--- config.mk ---
export PLATFORM = asap7
export DESIGN_NAME = bch_decode_sequencer
export DESIGN_NICKNAME = d
export VERILOG_FILES = /design/src/rtl/bch_decode_sequencer.sv
export SDC_FILE = /design/constraint.sdc
export NUM_CORES = 1
export LEC_CHECK = 0
export BUFFER_PORTS_ARGS = -buffer_cell BUFx2_ASAP7_75t_R
export CORE_MARGIN = 2.5
export CORE_UTILIZATION = 25
export CORNER = TC
export CTS_BUF_LIST = BUFx8_ASAP7_75t_R
export CTS_CLUSTER_SIZE = 30
export DETAILED_ROUTE_END_ITERATION = 8
export PLACE_DENSITY_LB_ADDON = 0.05
export REMOVE_ABC_BUFFERS = 1
export SLEW_MARGIN = 0
export SYNTH_ARGS = -nofsm -noshare
export SYNTH_HDL_FRONTEND = slang
export SYNTH_SLANG_ARGS = --single-unit
--- constraint.sdc ---
# times in ps, capacitances in fF
create_clock -name clk -period 454 [get_ports clk]
set_input_delay 68.1 -clock clk [delete_from_list [all_inputs] [get_ports clk]]
set_output_delay 68.1 -clock clk [all_outputs]
set_load 2 [all_outputs]
--- src/rtl/bch_decode_sequencer.sv ---
// bch_decode_sequencer
//   Multi-cycle BCH(15,7,2) decoder controller over GF(16) (x^4+x+1).
//   Syndromes S1/S3 are built bit-serially (Horner, MSB first). The error
//   locator is solved in one cycle. A one-position-per-cycle Chien search
//   then flips the bits it finds in error.
//
// Handshake: a transfer happens on a rising edge where valid and ready are
//   both high. Each producer holds valid and data until that edge. The
//   block raises cw_ready only in IDLE and msg_valid only in DONE. Result
//   outputs are held stable while msg_valid=1 and msg_ready=0.
//
// Ports:
//   clk, rst           clock, asynchronous active-high reset
//   cw_valid/cw_ready  input word handshake; cw_data[14:0] holds x^i at bit i
//   msg_valid/msg_ready result handshake
//   msg_data[6:0]      corrected message (raw bits when uncorrectable)
//   err_cnt[1:0]       number of bits corrected
//   uncorrectable      decoding failure flag
//   busy               high in every state except IDLE
module bch_decode_sequencer #(
  parameter bit EARLY_EXIT = 1'b0
) (
  input  logic        clk,
  input  logic        rst,
  input  logic        cw_valid,
  output logic        cw_ready,
  input  logic [14:0] cw_data,
  output logic        msg_valid,
  input  logic        msg_ready,
  output logic [6:0]  msg_data,
  output logic [1:0]  err_cnt,
  output logic        uncorrectable,
  output logic        busy
);

  typedef enum logic [2:0] {IDLE, SYND, LOCATE, SEARCH, DONE} state_t;

  state_t      state;
  logic [14:0] word_r;
  logic [6:0]  orig_r;     // untouched message bits, returned on failure
  logic [3:0]  s1, s3, t1, t2;
  logic [3:0]  cnt;        // bit index in SYND, search position in SEARCH
  logic [1:0]  roots, exp_roots;

  // Multiply by alpha: x^4 folds back to x+1.
  function automatic logic [3:0] mul_a(input logic [3:0] x);
    return {x[2:0], 1'b0} ^ (x[3] ? 4'h3 : 4'h0);
  endfunction

  // Multiply by alpha^-1 = alpha^14 (inverse of mul_a).
  function automatic logic [3:0] mul_ainv(input logic [3:0] x);
    return {x[0], x[3], x[2], x[1] ^ x[0]};
  endfunction

  function automatic logic [3:0] gf_mul(input logic [3:0] a, input logic [3:0] b);
    logic [3:0] acc;
    logic [3:0] p;
    acc = 4'h0;
    p   = a;
    for (int k = 0; k < 4; k++) begin
      if (b[k]) acc = acc ^ p;
      p = mul_a(p);
    end
    return acc;
  endfunction

  function automatic logic [3:0] gf_exp(input logic [3:0] k);
    case (k)
      4'd0:  return 4'h1;  4'd1:  return 4'h2;  4'd2:  return 4'h4;
      4'd3:  return 4'h8;  4'd4:  return 4'h3;  4'd5:  return 4'h6;
      4'd6:  return 4'hC;  4'd7:  return 4'hB;  4'd8:  return 4'h5;
      4'd9:  return 4'hA;  4'd10: return 4'h7;  4'd11: return 4'hE;
      4'd12: return 4'hF;  4'd13: return 4'hD;  4'd14: return 4'h9;
      default: return 4'h1;
    endcase
  endfunction

  function automatic logic [3:0] gf_log(input logic [3:0] x);
    case (x)
      4'h1: return 4'd0;   4'h2: return 4'd1;   4'h4: return 4'd2;
      4'h8: return 4'd3;   4'h3: return 4'd4;   4'h6: return 4'd5;
      4'hC: return 4'd6;   4'hB: return 4'd7;   4'h5: return 4'd8;
      4'hA: return 4'd9;   4'h7: return 4'd10;  4'hE: return 4'd11;
      4'hF: return 4'd12;  4'hD: return 4'd13;  4'h9: return 4'd14;
      default: return 4'd0;
    endcase
  endfunction

  // Locator terms; the log table only ever sees a nonzero S1.
  logic [3:0] s1_log, s1_cube, s1_inv, sigma2;
  logic [5:0] log3;

  always_comb begin
    s1_log = (s1 != 4'h0) ? gf_log(s1) : 4'd0;
    log3   = {2'b00, s1_log} * 6'd3;
    if (log3 >= 6'd30)      log3 = log3 - 6'd30;
    else if (log3 >= 6'd15) log3 = log3 - 6'd15;
    s1_cube = (s1 != 4'h0) ? gf_exp(log3[3:0]) : 4'h0;
    s1_inv  = (s1 != 4'h0) ? gf_exp((s1_log == 4'd0) ? 4'd0 : 4'd15 - s1_log) : 4'h0;
    sigma2  = gf_mul(s3 ^ s1_cube, s1_inv);
  end

  // Chien step: sigma evaluated at alpha^-cnt.
  logic        eval_zero;
  logic [1:0]  roots_nx;
  logic [14:0] word_nx;

  always_comb begin
    eval_zero = ((4'h1 ^ t1 ^ t2) == 4'h0);
    roots_nx  = (eval_zero && roots != 2'd3) ? roots + 2'd1 : roots;
    word_nx   = eval_zero ? (word_r ^ (15'h1 << cnt)) : word_r;
  end

  always_ff @(posedge clk or posedge rst) begin
    if (rst) begin
      state         <= IDLE;
      word_r        <= '0;
      orig_r        <= '0;
      s1            <= '0;
      s3            <= '0;
      t1            <= '0;
      t2            <= '0;
      cnt           <= '0;
      roots         <= '0;
      exp_roots     <= '0;
      cw_ready      <= 1'b1;
      msg_valid     <= 1'b0;
      busy          <= 1'b0;
      msg_data      <= '0;
      err_cnt       <= '0;
      uncorrectable <= 1'b0;
    end else begin
      case (state)
        IDLE: begin
          if (cw_valid) begin
            word_r   <= cw_data;
            orig_r   <= cw_data[14:8];
            s1       <= 4'h0;
            s3       <= 4'h0;
            cnt      <= 4'd14;
            cw_ready <= 1'b0;
            busy     <= 1'b1;
            state    <= SYND;
          end
        end

        SYND: begin
          s1 <= mul_a(s1) ^ {3'b000, word_r[cnt]};
          s3 <= mul_a(mul_a(mul_a(s3))) ^ {3'b000, word_r[cnt]};
          if (cnt == 4'd0) state <= LOCATE;
          else             cnt   <= cnt - 4'd1;
        end

        LOCATE: begin
          t1    <= s1;
          t2    <= 4'h0;
          cnt   <= 4'd0;
          roots <= 2'd0;
          state <= SEARCH;
          if (s1 == 4'h0 && s3 == 4'h0) begin
            exp_roots <= 2'd0;
            if (EARLY_EXIT) begin
              msg_data      <= word_r[14:8];
              err_cnt       <= 2'd0;
              uncorrectable <= 1'b0;
              msg_valid     <= 1'b1;
              state         <= DONE;
            end
          end else if (s1 == 4'h0) begin
            msg_data      <= orig_r;
            err_cnt       <= 2'd0;
            uncorrectable <= 1'b1;
            msg_valid     <= 1'b1;
            state         <= DONE;
          end else if (s3 == s1_cube) begin
            exp_roots <= 2'd1;
          end else begin
            exp_roots <= 2'd2;
            t2        <= sigma2;
          end
        end

        SEARCH: begin
          word_r <= word_nx;
          roots  <= roots_nx;
          t1     <= mul_ainv(t1);
          t2     <= mul_ainv(mul_ainv(t2));
          if (cnt == 4'd14) begin
            // A root count that disagrees with the syndrome class means the
            // word lies outside the correction radius; report raw bits.
            if (roots_nx == exp_roots) begin
              msg_data      <= word_nx[14:8];
              err_cnt       <= roots_nx;
              uncorrectable <= 1'b0;
            end else begin
              msg_data      <= orig_r;
              err_cnt       <= 2'd0;
              uncorrectable <= 1'b1;
            end
            msg_valid <= 1'b1;
            state     <= DONE;
          end else begin
            cnt <= cnt + 4'd1;
          end
        end

        DONE: begin
          if (msg_ready) begin
            msg_valid <= 1'b0;
            cw_ready  <= 1'b1;
            busy      <= 1'b0;
            state     <= IDLE;
          end
        end

        default: state <= IDLE;
      endcase
    end
  end

endmodule

==> results of run 1 <==
==> where the power goes <==
part	total (mW)	internal [mW]	switching, mW
registers	0.339	0.267	0.0723
clock network	0.155	0.0816	0.0731
logic	1.05	0.503	0.551
total	1.55	0.852	0.697
==> metal layers <==
layer | track usage | part of all wire | vias to the layer above
M5 | 0.00688 | 0.013 | 0
M7 | 0 | 0 | -
M3 | 0.0901 | 0.44 | 272
M6 | 0 | 0 | 0
M2 | 0.132 | 0.48 | 3504
M4 | 0.0149 | 0.062 | 24
M1 | - | - | 2182
==> final cells by class <==
type | count | share of cell area
Clock inverter | 6 | 0.00655
Tap cell | 126 | 0.0434
Multi-Input combinational cell | 433 | 0.546
Sequential cell | 62 | 0.278
Tie cell | 62 | 0.0321
Timing Repair Buffer | 47 | 0.0447
Inverter | 55 | 0.0290
Clock buffer | 10 | 0.0207
==> critical path, stage by stage (launching register included) <==
cell         delay, ps
DFFASRHQNx1         80
XNOR2x1             31
OR4x1               73
AND2x4              39
OR3x2               40
AOI211x1            59
OR3x1               33
OA211x2             26
==> state kept, by name (all words and copies together) (netlist names) <==
name and flops:
err_cnt 2, word_r 15, s3 4, msg_data 7, t1 4, busy 1, exp_roots 2, orig_r 7
uncorrectable 1, cw_ready 1, cnt 4, t2 4, roots 2, state 3, s1 4, msg_valid 1
==> kinds of logic (layout without fill, tap and decap cells) <==
group / count (synthesis) / in the layout
AOI/OAI and AO/OA: 207 / 207
and+or+nand+nor: 191 / 191
buffers and inverters: 98 / 118
DFF: 62 / 62
xor gates and xnor gates: 33 / 33
adders and majority gates: 2 / 2
other: 1 / 62
==> cell usage after synthesis (18+ instances only) <==
library cell and number:
OA21x2 30, NOR2x1 24, AO21x1 68, OR3x1 37
AND3x1 23, BUFx2 36, OA211x2 25, DFFASRHQNx1 62
INVx1 53, AO32x1 18, AND2x2 42, NAND2x1 40
==> through the flow <==
stage,util,setup TNS (ps)
2_1_floorplan,-,-252
3_3_place_gp,0.280,0
3_5_place_dp,0.280,0
4_1_cts,0.288,0
5_1_grt,0.288,0
6_report,0.288,0
==> final timing paths <==
| kind | from | end | slack, ps |
|---|---|---|---|
| max | t1[0] | msg_data[1] | 49 |
| min | cw_data[8] | orig_r[0] | 36 |
| max reg2reg | t1[0] | msg_data[1] | 49 |
| min reg2reg | busy | busy | 57 |
| max in group asynchronous | rst | word_r[7] | 301 |
| min in group asynchronous | rst | uncorrectable | 54 |
==> run summary, run 1 <==
Setup CP Type = reg -> reg
#FFs+latches synth = 62
Hold path depth = 3
Final count of hold timing violations = 0
Simple-gate share of the synthesized area = 0.230
Max capacitance violation total = 0
Period minus WS final = 405 ps
Xor and xnor area share after synthesis = 0.0708
Synthesis warning total = 1
DR pass1 iterations = 3
Area of the multi-input gates = 46.1 um2
Storage cell area = 23.5 um2
Via count = 5982
PortBufs = 31
WP data required = 490 ps
Post-route setup slack = 49.1 ps
Post-DRT Antenna Nets = 0
H-tree depth = 3
Commonest non-fill, non-tap cells in the layout = 68 x AO21x1, 62 x DFFASRHQNx1, 62 x TIEHIx1
Post-Syn Area = 75.4 um2
Clock latency on the worst-skew pair = 55 ps
Cells after Synth = 594
Clock Sinks = 62
Vias in the first global route = 5217
Placed inst area = 82.3 um2
Final period utilization = 0.892
Final Skew = 3.42 ps
RSZ-0062 raised after global routing = no
Synth unique cells = 45
First-pass GRT wire length = 3.17 mm
Routed wl M3 = 950 um
DR WL/cell = 2.67 um
Die W = 22.4 um
Slew margin rel. = 0.400
Reg2Reg Depth = 7
Critical path endpoint category = flip-flop
Core box area = 294 um2
DR vias/cell = 7.47
Initial Util = 0.257
DRC = 0
Min-Delay Path Class = in -> reg
Worst Max-Slew Pin Slew = 192 ps
Worst vdd ir = 0.00308 V
GRT Total Usage = 0.0501
GPL Wtd Cong = 0.530
Global route total overflow = 0
Initial DRC Count = 120
Post-Syn Area per Cell = 0.127 um2
Worst Path Arrival = 441 ps
Pleak = 60.2 nW
Cell taking the most area after synthesis = DFFASRHQNx1
Tot Pwr = 1.55 mW
Most common cell after layout, fill and taps aside = AO21x1
Largest family of logic cells by synthesized area = compound AO/OA/AOI/OAI gates
CTS tree = built
Post-DP HPWL = 1.53 mm
Fin area = 84.6 um2
Sequential area share after synthesis = 0.312
Finished Layout Cells = 801
Adder-cell area share of the yosys netlist = 0.00445
Share of cells above drive strength 1 = 0.317
CTS max path bufs = 2
Fmax = 2470 MHz
Pwr dens = 18300 nW/um2
Root buf cell = BUFx8
Synth top area cells = DFFASRHQNx1 31%, AO21x1 7.9%, AND2x2 4.9%
Share of the synthesized area in the top cell type = 0.312
Row count = 63
Final setup fails = 0
Final Max Tran Viols = 0
Net count reported at finish = 690
Clock slew seen by the registers of the worst setup and hold paths = 17 ps
# IOs = 32
Routed WL = 2.14 mm
CTS Buf Count = 9
M4 routed WL = 133 um
Placed insts = 785
DRT M2 WL = 1.02 mm
Area grow syn2layout = 12.1%
Fin Hold WS = 36.0 ps
Main flop type after synthesis = DFFASRHQNx1
Hold-fix buffers at CTS = 0
Element type at the critical path start = flip-flop
Ant diodes = 0
Setup slack at placement = 48.2 ps
Fillers = 1395
CP max FO = 9
Post-CTS Setup Bufs = 0
Die area = 500 um2
DIE HEIGHT = 22.4 um
Outcome = complete, no violations
Synth async-reset ratio = 1.00
Post-cts sizing count = 0
Pin count of the biggest net entering global routing = 37
Compound-cell area share of the yosys netlist = 0.306
Power figures use the tool's default switching activity.
==> run 2, diff against run 1 <==
--- a/config.mk
+++ b/config.mk
@@ -14,6 +14,7 @@
 export DETAILED_ROUTE_END_ITERATION = 8
 export PLACE_DENSITY_LB_ADDON = 0.05
 export REMOVE_ABC_BUFFERS = 1
+export SETUP_SLACK_MARGIN = 50.0
 export SLEW_MARGIN = 0
 export SYNTH_ARGS = -nofsm -noshare
 export SYNTH_HDL_FRONTEND = slang
==> run summary, run 2 (same netlist as run 1, synthesis figures left out) <==
Outcome = complete, no violations
Post-DRT Antenna Nets = 0
Post-DP HPWL = 1.53 mm
Initial Util = 0.257
Element type at the critical path start = flip-flop
Slew margin rel. = 0.345
CTS Buf Count = 9
# IOs = 32
Worst vdd ir = 0.00307 V
Critical path endpoint category = flip-flop
Routed WL = 2.13 mm
Pin count of the biggest net entering global routing = 37
PortBufs = 31
Via count = 5921
Clock Sinks = 62
H-tree depth = 3
Final setup fails = 0
DR pass1 iterations = 3
Vias in the first global route = 5228
DR WL/cell = 2.65 um
Final count of hold timing violations = 0
Finished Core Util = 0.289
Final period utilization = 0.845
Pwr dens = 18300 nW/um2
Core box area = 294 um2
GPL Wtd Cong = 0.530
Min-Delay Path Class = in -> reg
Root buf cell = BUFx8
RSZ-0062 raised after global routing = no
DIE HEIGHT = 22.4 um
Highest metal used = M5
Die area = 500 um2
GRT Total Usage = 0.0502
Final Max Tran Viols = 0
Most common cell after layout, fill and taps aside = AO21x1
Pleak = 60.8 nW
Setup CP Type = reg -> reg
Final Skew = 3.54 ps
CP max FO = 8
CTS tree = built
Reg2Reg Depth = 8
Worst Max-Slew Pin Slew = 210 ps
M4 routed WL = 135 um
Top reg by flops = word_r
Worst Path Arrival = 421 ps
CTS max path bufs = 2
Max FFs per register = 15
Setup_tns = 0 ps
Max capacitance violation total = 0
Clock latency on the worst-skew pair = 55 ps
Fmax = 2610 MHz
DRT M2 WL = 1.01 mm
Post-route setup slack = 70.2 ps
Switch share = 0.449
First-pass GRT wire length = 3.17 mm
Cell Int Power = 854 uW
Commonest non-fill, non-tap cells in the layout = 68 x AO21x1, 62 x DFFASRHQNx1, 62 x TIEHIx1
DRC = 0
Share of cells above drive strength 1 = 0.322
Global route total overflow = 0
Die W = 22.4 um
Clock Power Share = 0.100
DR vias/cell = 7.36
Routed wl M3 = 951 um
Combinational share of power = 0.681
Ant diodes = 0
Hold path depth = 3
Switching power = 697 uW
Sequential power share = 0.219
Area grow syn2layout = 12.5%
Row count = 63
Top Registers = word_r (15), msg_data (7), orig_r (7)
WP data required = 491 ps
Period minus WS final = 384 ps
Clock slew seen by the registers of the worst setup and hold paths = 17 ps
Net count reported at finish = 693
Initial DRC Count = 142
Setup slack at placement = 48.2 ps
## run 2: critical path: stages (launching register included)
cell         delay (ps)
DFFASRHQNx1          80
XNOR2x1              31
OR4x1                76
AND2x4               40
OR3x2                40
AOI211x1             20
BUFx3                30
OR3x1                18
OA211x2              26
## run 2: stage by stage
step                      power (mW)  instance area [um2]  std cells  hold WS (ps)
after CTS                       1.56                 84.8        804          34.5
after floorplan                 1.22                 74.8        612          54.7
after detailed placement        1.40                 82.3        785          57.9
after global placement          1.40                 82.3        785          57.3
final                           1.55                 84.9        804          36.1
after global routing            1.62                 84.9        804          33.5
## run 2: cell type report
| cell class | count | area (um2) |
|---|---|---|
| clock buffer | 10 | 1.75 |
| clock inverter | 6 | 0.554 |
| timing repair buffer | 50 | 4.04 |
| sequential | 62 | 23.5 |
| multi-input combinational | 433 | 46.2 |
| inverter | 55 | 2.45 |
| tap | 126 | 3.67 |
| tie | 62 | 2.71 |
| fill | 1397 | 209 |
## run 2: routing by layer
metal,vias to the layer above,track usage
M7,-,0
M6,0,0
M5,0,0.00688
M4,24,0.0149
M3,243,0.0903
M2,3466,0.132
M1,2188,-
## run 2: power groups by stage
| stage | logic, mW | clock network, mW | registers [mW] |
|---|---|---|---|
| 2_1_floorplan | 0.821 | 0 | 0.395 |
| 3_3_place_gp | 1.06 | 0 | 0.344 |
| 3_5_place_dp | 1.06 | 0 | 0.344 |
| 4_1_cts | 1.06 | 0.159 | 0.340 |
| 5_1_grt | 1.11 | 0.164 | 0.346 |
| 6_report | 1.06 | 0.155 | 0.339 |
## run 2: path summary, 6_finish.rpt
check | start | slack [ps] | endpoint
worst max register to register | t1[0] | 70 | msg_data[5]
worst max-delay path | t1[0] | 70 | msg_data[5]
worst min-delay path | cw_data[8] | 36 | orig_r[0]
worst min register to register | busy | 57 | busy
min in group asynchronous | rst | 46 | uncorrectable
max in group asynchronous | rst | 311 | s1[1]
## run 2: what timing repair did
item / 4_1_cts / 5_1_grt
setup endpoints to repair: 7 / 6
setup buffers: 3 / 0
cloned: 0 / 0
resized for setup: 0 / 1
hold buffers: 0 / 0
==> run 3, diff against run 2 <==
--- a/config.mk
+++ b/config.mk
@@ -5,6 +5,7 @@
 export SDC_FILE = /design/constraint.sdc
 export NUM_CORES = 1
 export LEC_CHECK = 0
+export ABC_AREA = 1
 export BUFFER_PORTS_ARGS = -buffer_cell BUFx2_ASAP7_75t_R
 export CORE_MARGIN = 2.5
 export CORE_UTILIZATION = 25
==> constraint.sdc (replaced) <==
# times in ps, capacitances in fF
create_clock -name clk -period 370 [get_ports clk]
set_input_delay 55.5 -clock clk [delete_from_list [all_inputs] [get_ports clk]]
set_output_delay 55.5 -clock clk [all_outputs]
set_load 2 [all_outputs]
==> run summary, run 3 <==
Outcome = complete, no violations
DR pass1 iterations = 4
CP max stage cell = DFFASRHQNx1
DIE HEIGHT = 21.6 um
First-pass GRT wire length = 2.69 mm
Final period utilization = 0.908
Routed wl M3 = 947 um
Setup CP Type = reg -> reg
Synth top area cells = DFFASRHQNx1 34%, XOR2x2 7.2%, NOR2x1 6.2%
WP data required = 407 ps
Synthesis warning total = 1
Net count reported at finish = 690
DRC = 0
CTS Buf Count = 9
Global route total overflow = 0
Min-Delay Path Class = in -> reg
Slew margin rel. = 0.436
Clock latency on the worst-skew pair = 55 ps
Die W = 21.6 um
Main flop type after synthesis = DFFASRHQNx1
Commonest cells post-synth = 84 x INVx1, 62 x DFFASRHQNx1, 49 x NOR2x1
PortBufs = 31
Die area = 467 um2
Clock slew seen by the registers of the worst setup and hold paths = 17 ps
Most frequent cell after synthesis = INVx1
DR vias/cell = 6.28
Worst Max-Slew Pin Slew = 181 ps
Cells after Synth = 523
Area grow syn2layout = 22.8%
Hold-fix buffers at CTS = 0
Cell taking the most area after synthesis = DFFASRHQNx1
Tot Pwr = 1.95 mW
Period minus WS final = 336 ps
Commonest non-fill, non-tap cells in the layout = 76 x INVx1, 62 x DFFASRHQNx1, 62 x TIEHIx1
Core box area = 268 um2
Synth async-reset ratio = 1.00
Placed inst area = 77.5 um2
Final count of hold timing violations = 0
#FFs+latches synth = 62
Final setup fails = 0
CTS tree = built
Root buf cell = BUFx8
Max FFs per register = 15
Worst vdd ir = 0.00506 V
Top Registers = word_r (15), msg_data (7), orig_r (7)
M4 routed WL = 61 um
Top reg by flops = word_r
Share of cells above drive strength 1 = 0.335
Post-DP HPWL = 1.34 mm
Most common cell after layout, fill and taps aside = INVx1
Buf/Inv on CP = 2
Post-Syn Area = 68.9 um2
CTS max path bufs = 2
Fin area = 84.6 um2
CP Cell Sequence = BUFx6f, INVx6, NAND2x2, NAND2x2, OAI21x1, XOR2x2, NOR2x1, OAI21x1, XOR2x1, AND2x2, OAI21x1, NAND2x2
Pwr dens = 23100 nW/um2
Finished Layout Cells = 795
GRT Total Usage = 0.0465
Share of the synthesized area in the top cell type = 0.341
Setup slack at placement = 16.2 ps
Critical path endpoint category = flip-flop
Placed insts = 739
Fmax = 2980 MHz
Row count = 60
Ant diodes = 0
H-tree depth = 3
Delay-heaviest family, CP = simple AND/OR/NAND/NOR gates
Fillers = 1337
DRT M2 WL = 692 um
Worst Path Arrival = 373 ps
Max capacitance violation total = 0
Element type at the critical path start = flip-flop
Pleak = 62.1 nW
Sequential area share after synthesis = 0.341
Initial Util = 0.257
Post-Syn Area per Cell = 0.132 um2
Via count = 4989
RSZ-0062 raised after global routing = yes
Clock Sinks = 62
GPL Wtd Cong = 0.514
Pin count of the biggest net entering global routing = 37
Vias in the first global route = 4750
Initial DRC Count = 89
CP max FO = 6
Synth unique cells = 41
Post-DRT Antenna Nets = 0
Final Max Tran Viols = 0
Routed WL = 1.74 mm
DR WL/cell = 2.18 um
# IOs = 32
Final Skew = 3.85 ps
Max stage delay on crit path = 68 ps
Post-route setup slack = 34.1 ps
Highest metal used = M5
[run 3: path summary, 6_finish.rpt]
kind | end | cells past startpoint | slack (ps) | start
worst max-delay path | t2[2] | 12 | 34 | s1[2]
worst min-delay path | word_r[0] | 2 | 26 | cw_data[0]
worst max register to register | t2[2] | 12 | 34 | s1[2]
worst min register to register | err_cnt[0] | 1 | 57 | err_cnt[0]
max in group asynchronous | word_r[0] | 3 | 232 | rst
min in group asynchronous | uncorrectable | 2 | 34 | rst
[run 3: logic make-up after synthesis]
kind of cell,Yosys count,synth area share
flops,62,0.341
fa+ha+maj,1,0.00296
simple gates,165,0.233
other cells,1,0.000635
compound gates,142,0.237
xor+xnor,40,0.0948
buf+inv,112,0.0904
[run 3: report_power, final]
| part | leakage (nW) | switching, mW | internal [mW] |
|---|---|---|---|
| logic | 48.8 | 0.758 | 0.630 |
| clock network | 2.86 | 0.0911 | 0.0921 |
| registers | 10.4 | 0.0663 | 0.315 |
[run 3: through the flow]
| step | hold WS [ps] | TNS [ps] | utilization |
|---|---|---|---|
| 3_5_place_dp | 58.5 | 0 | 0.290 |
| 5_1_grt | 21.7 | 0 | 0.316 |
| 6_report | 25.6 | 0 | 0.316 |
| 4_1_cts | 23.4 | 0 | 0.310 |
| 2_1_floorplan | 56.1 | -27.7 | - |
| 3_3_place_gp | 58.2 | 0 | 0.290 |
[run 3: metal layers]
metal / vias up / GRT usage
M4: 29 / 0.00848
M3: 138 / 0.104
M2: 2896 / 0.100
M7: - / 0
M6: 0 / 0
M5: 0 / 0.0112
M1: 1926 / -
[run 3: final cells by class]
| class | instances | area [um2] | area share |
|---|---|---|---|
| timing repair buffer | 91 | 8.12 | 0.0960 |
| inverter | 96 | 4.59 | 0.0543 |
| tap | 120 | 3.50 | 0.0414 |
| clock buffer | 9 | 1.57 | 0.0186 |
| multi-input combinational | 348 | 40.0 | 0.473 |
| clock inverter | 7 | 0.612 | 0.00724 |
| sequential | 62 | 23.5 | 0.278 |
| tie | 62 | 2.71 | 0.0320 |
[run 3: timing repair]
action                                  4_1_cts  5_1_grt
endpoints found under the setup margin       24       16
setup buffers                                28       11
hold endpoints to repair                      0        0
gates resized for setup                      18       12
cloned                                        1        0
pin swaps                                    25       12
[run 3: worst register-to-register path, stage delays in order (launching register included)]
cell	delay (ps)
DFFASRHQNx1	68
BUFx6f	30
INVx6	16
NAND2x2	14
NAND2x2	17
OAI21x1	12
XOR2x2	47
NOR2x1	20
OAI21x1	17
XOR2x1	27
AND2x2	25
OAI21x1	13
NAND2x2	12
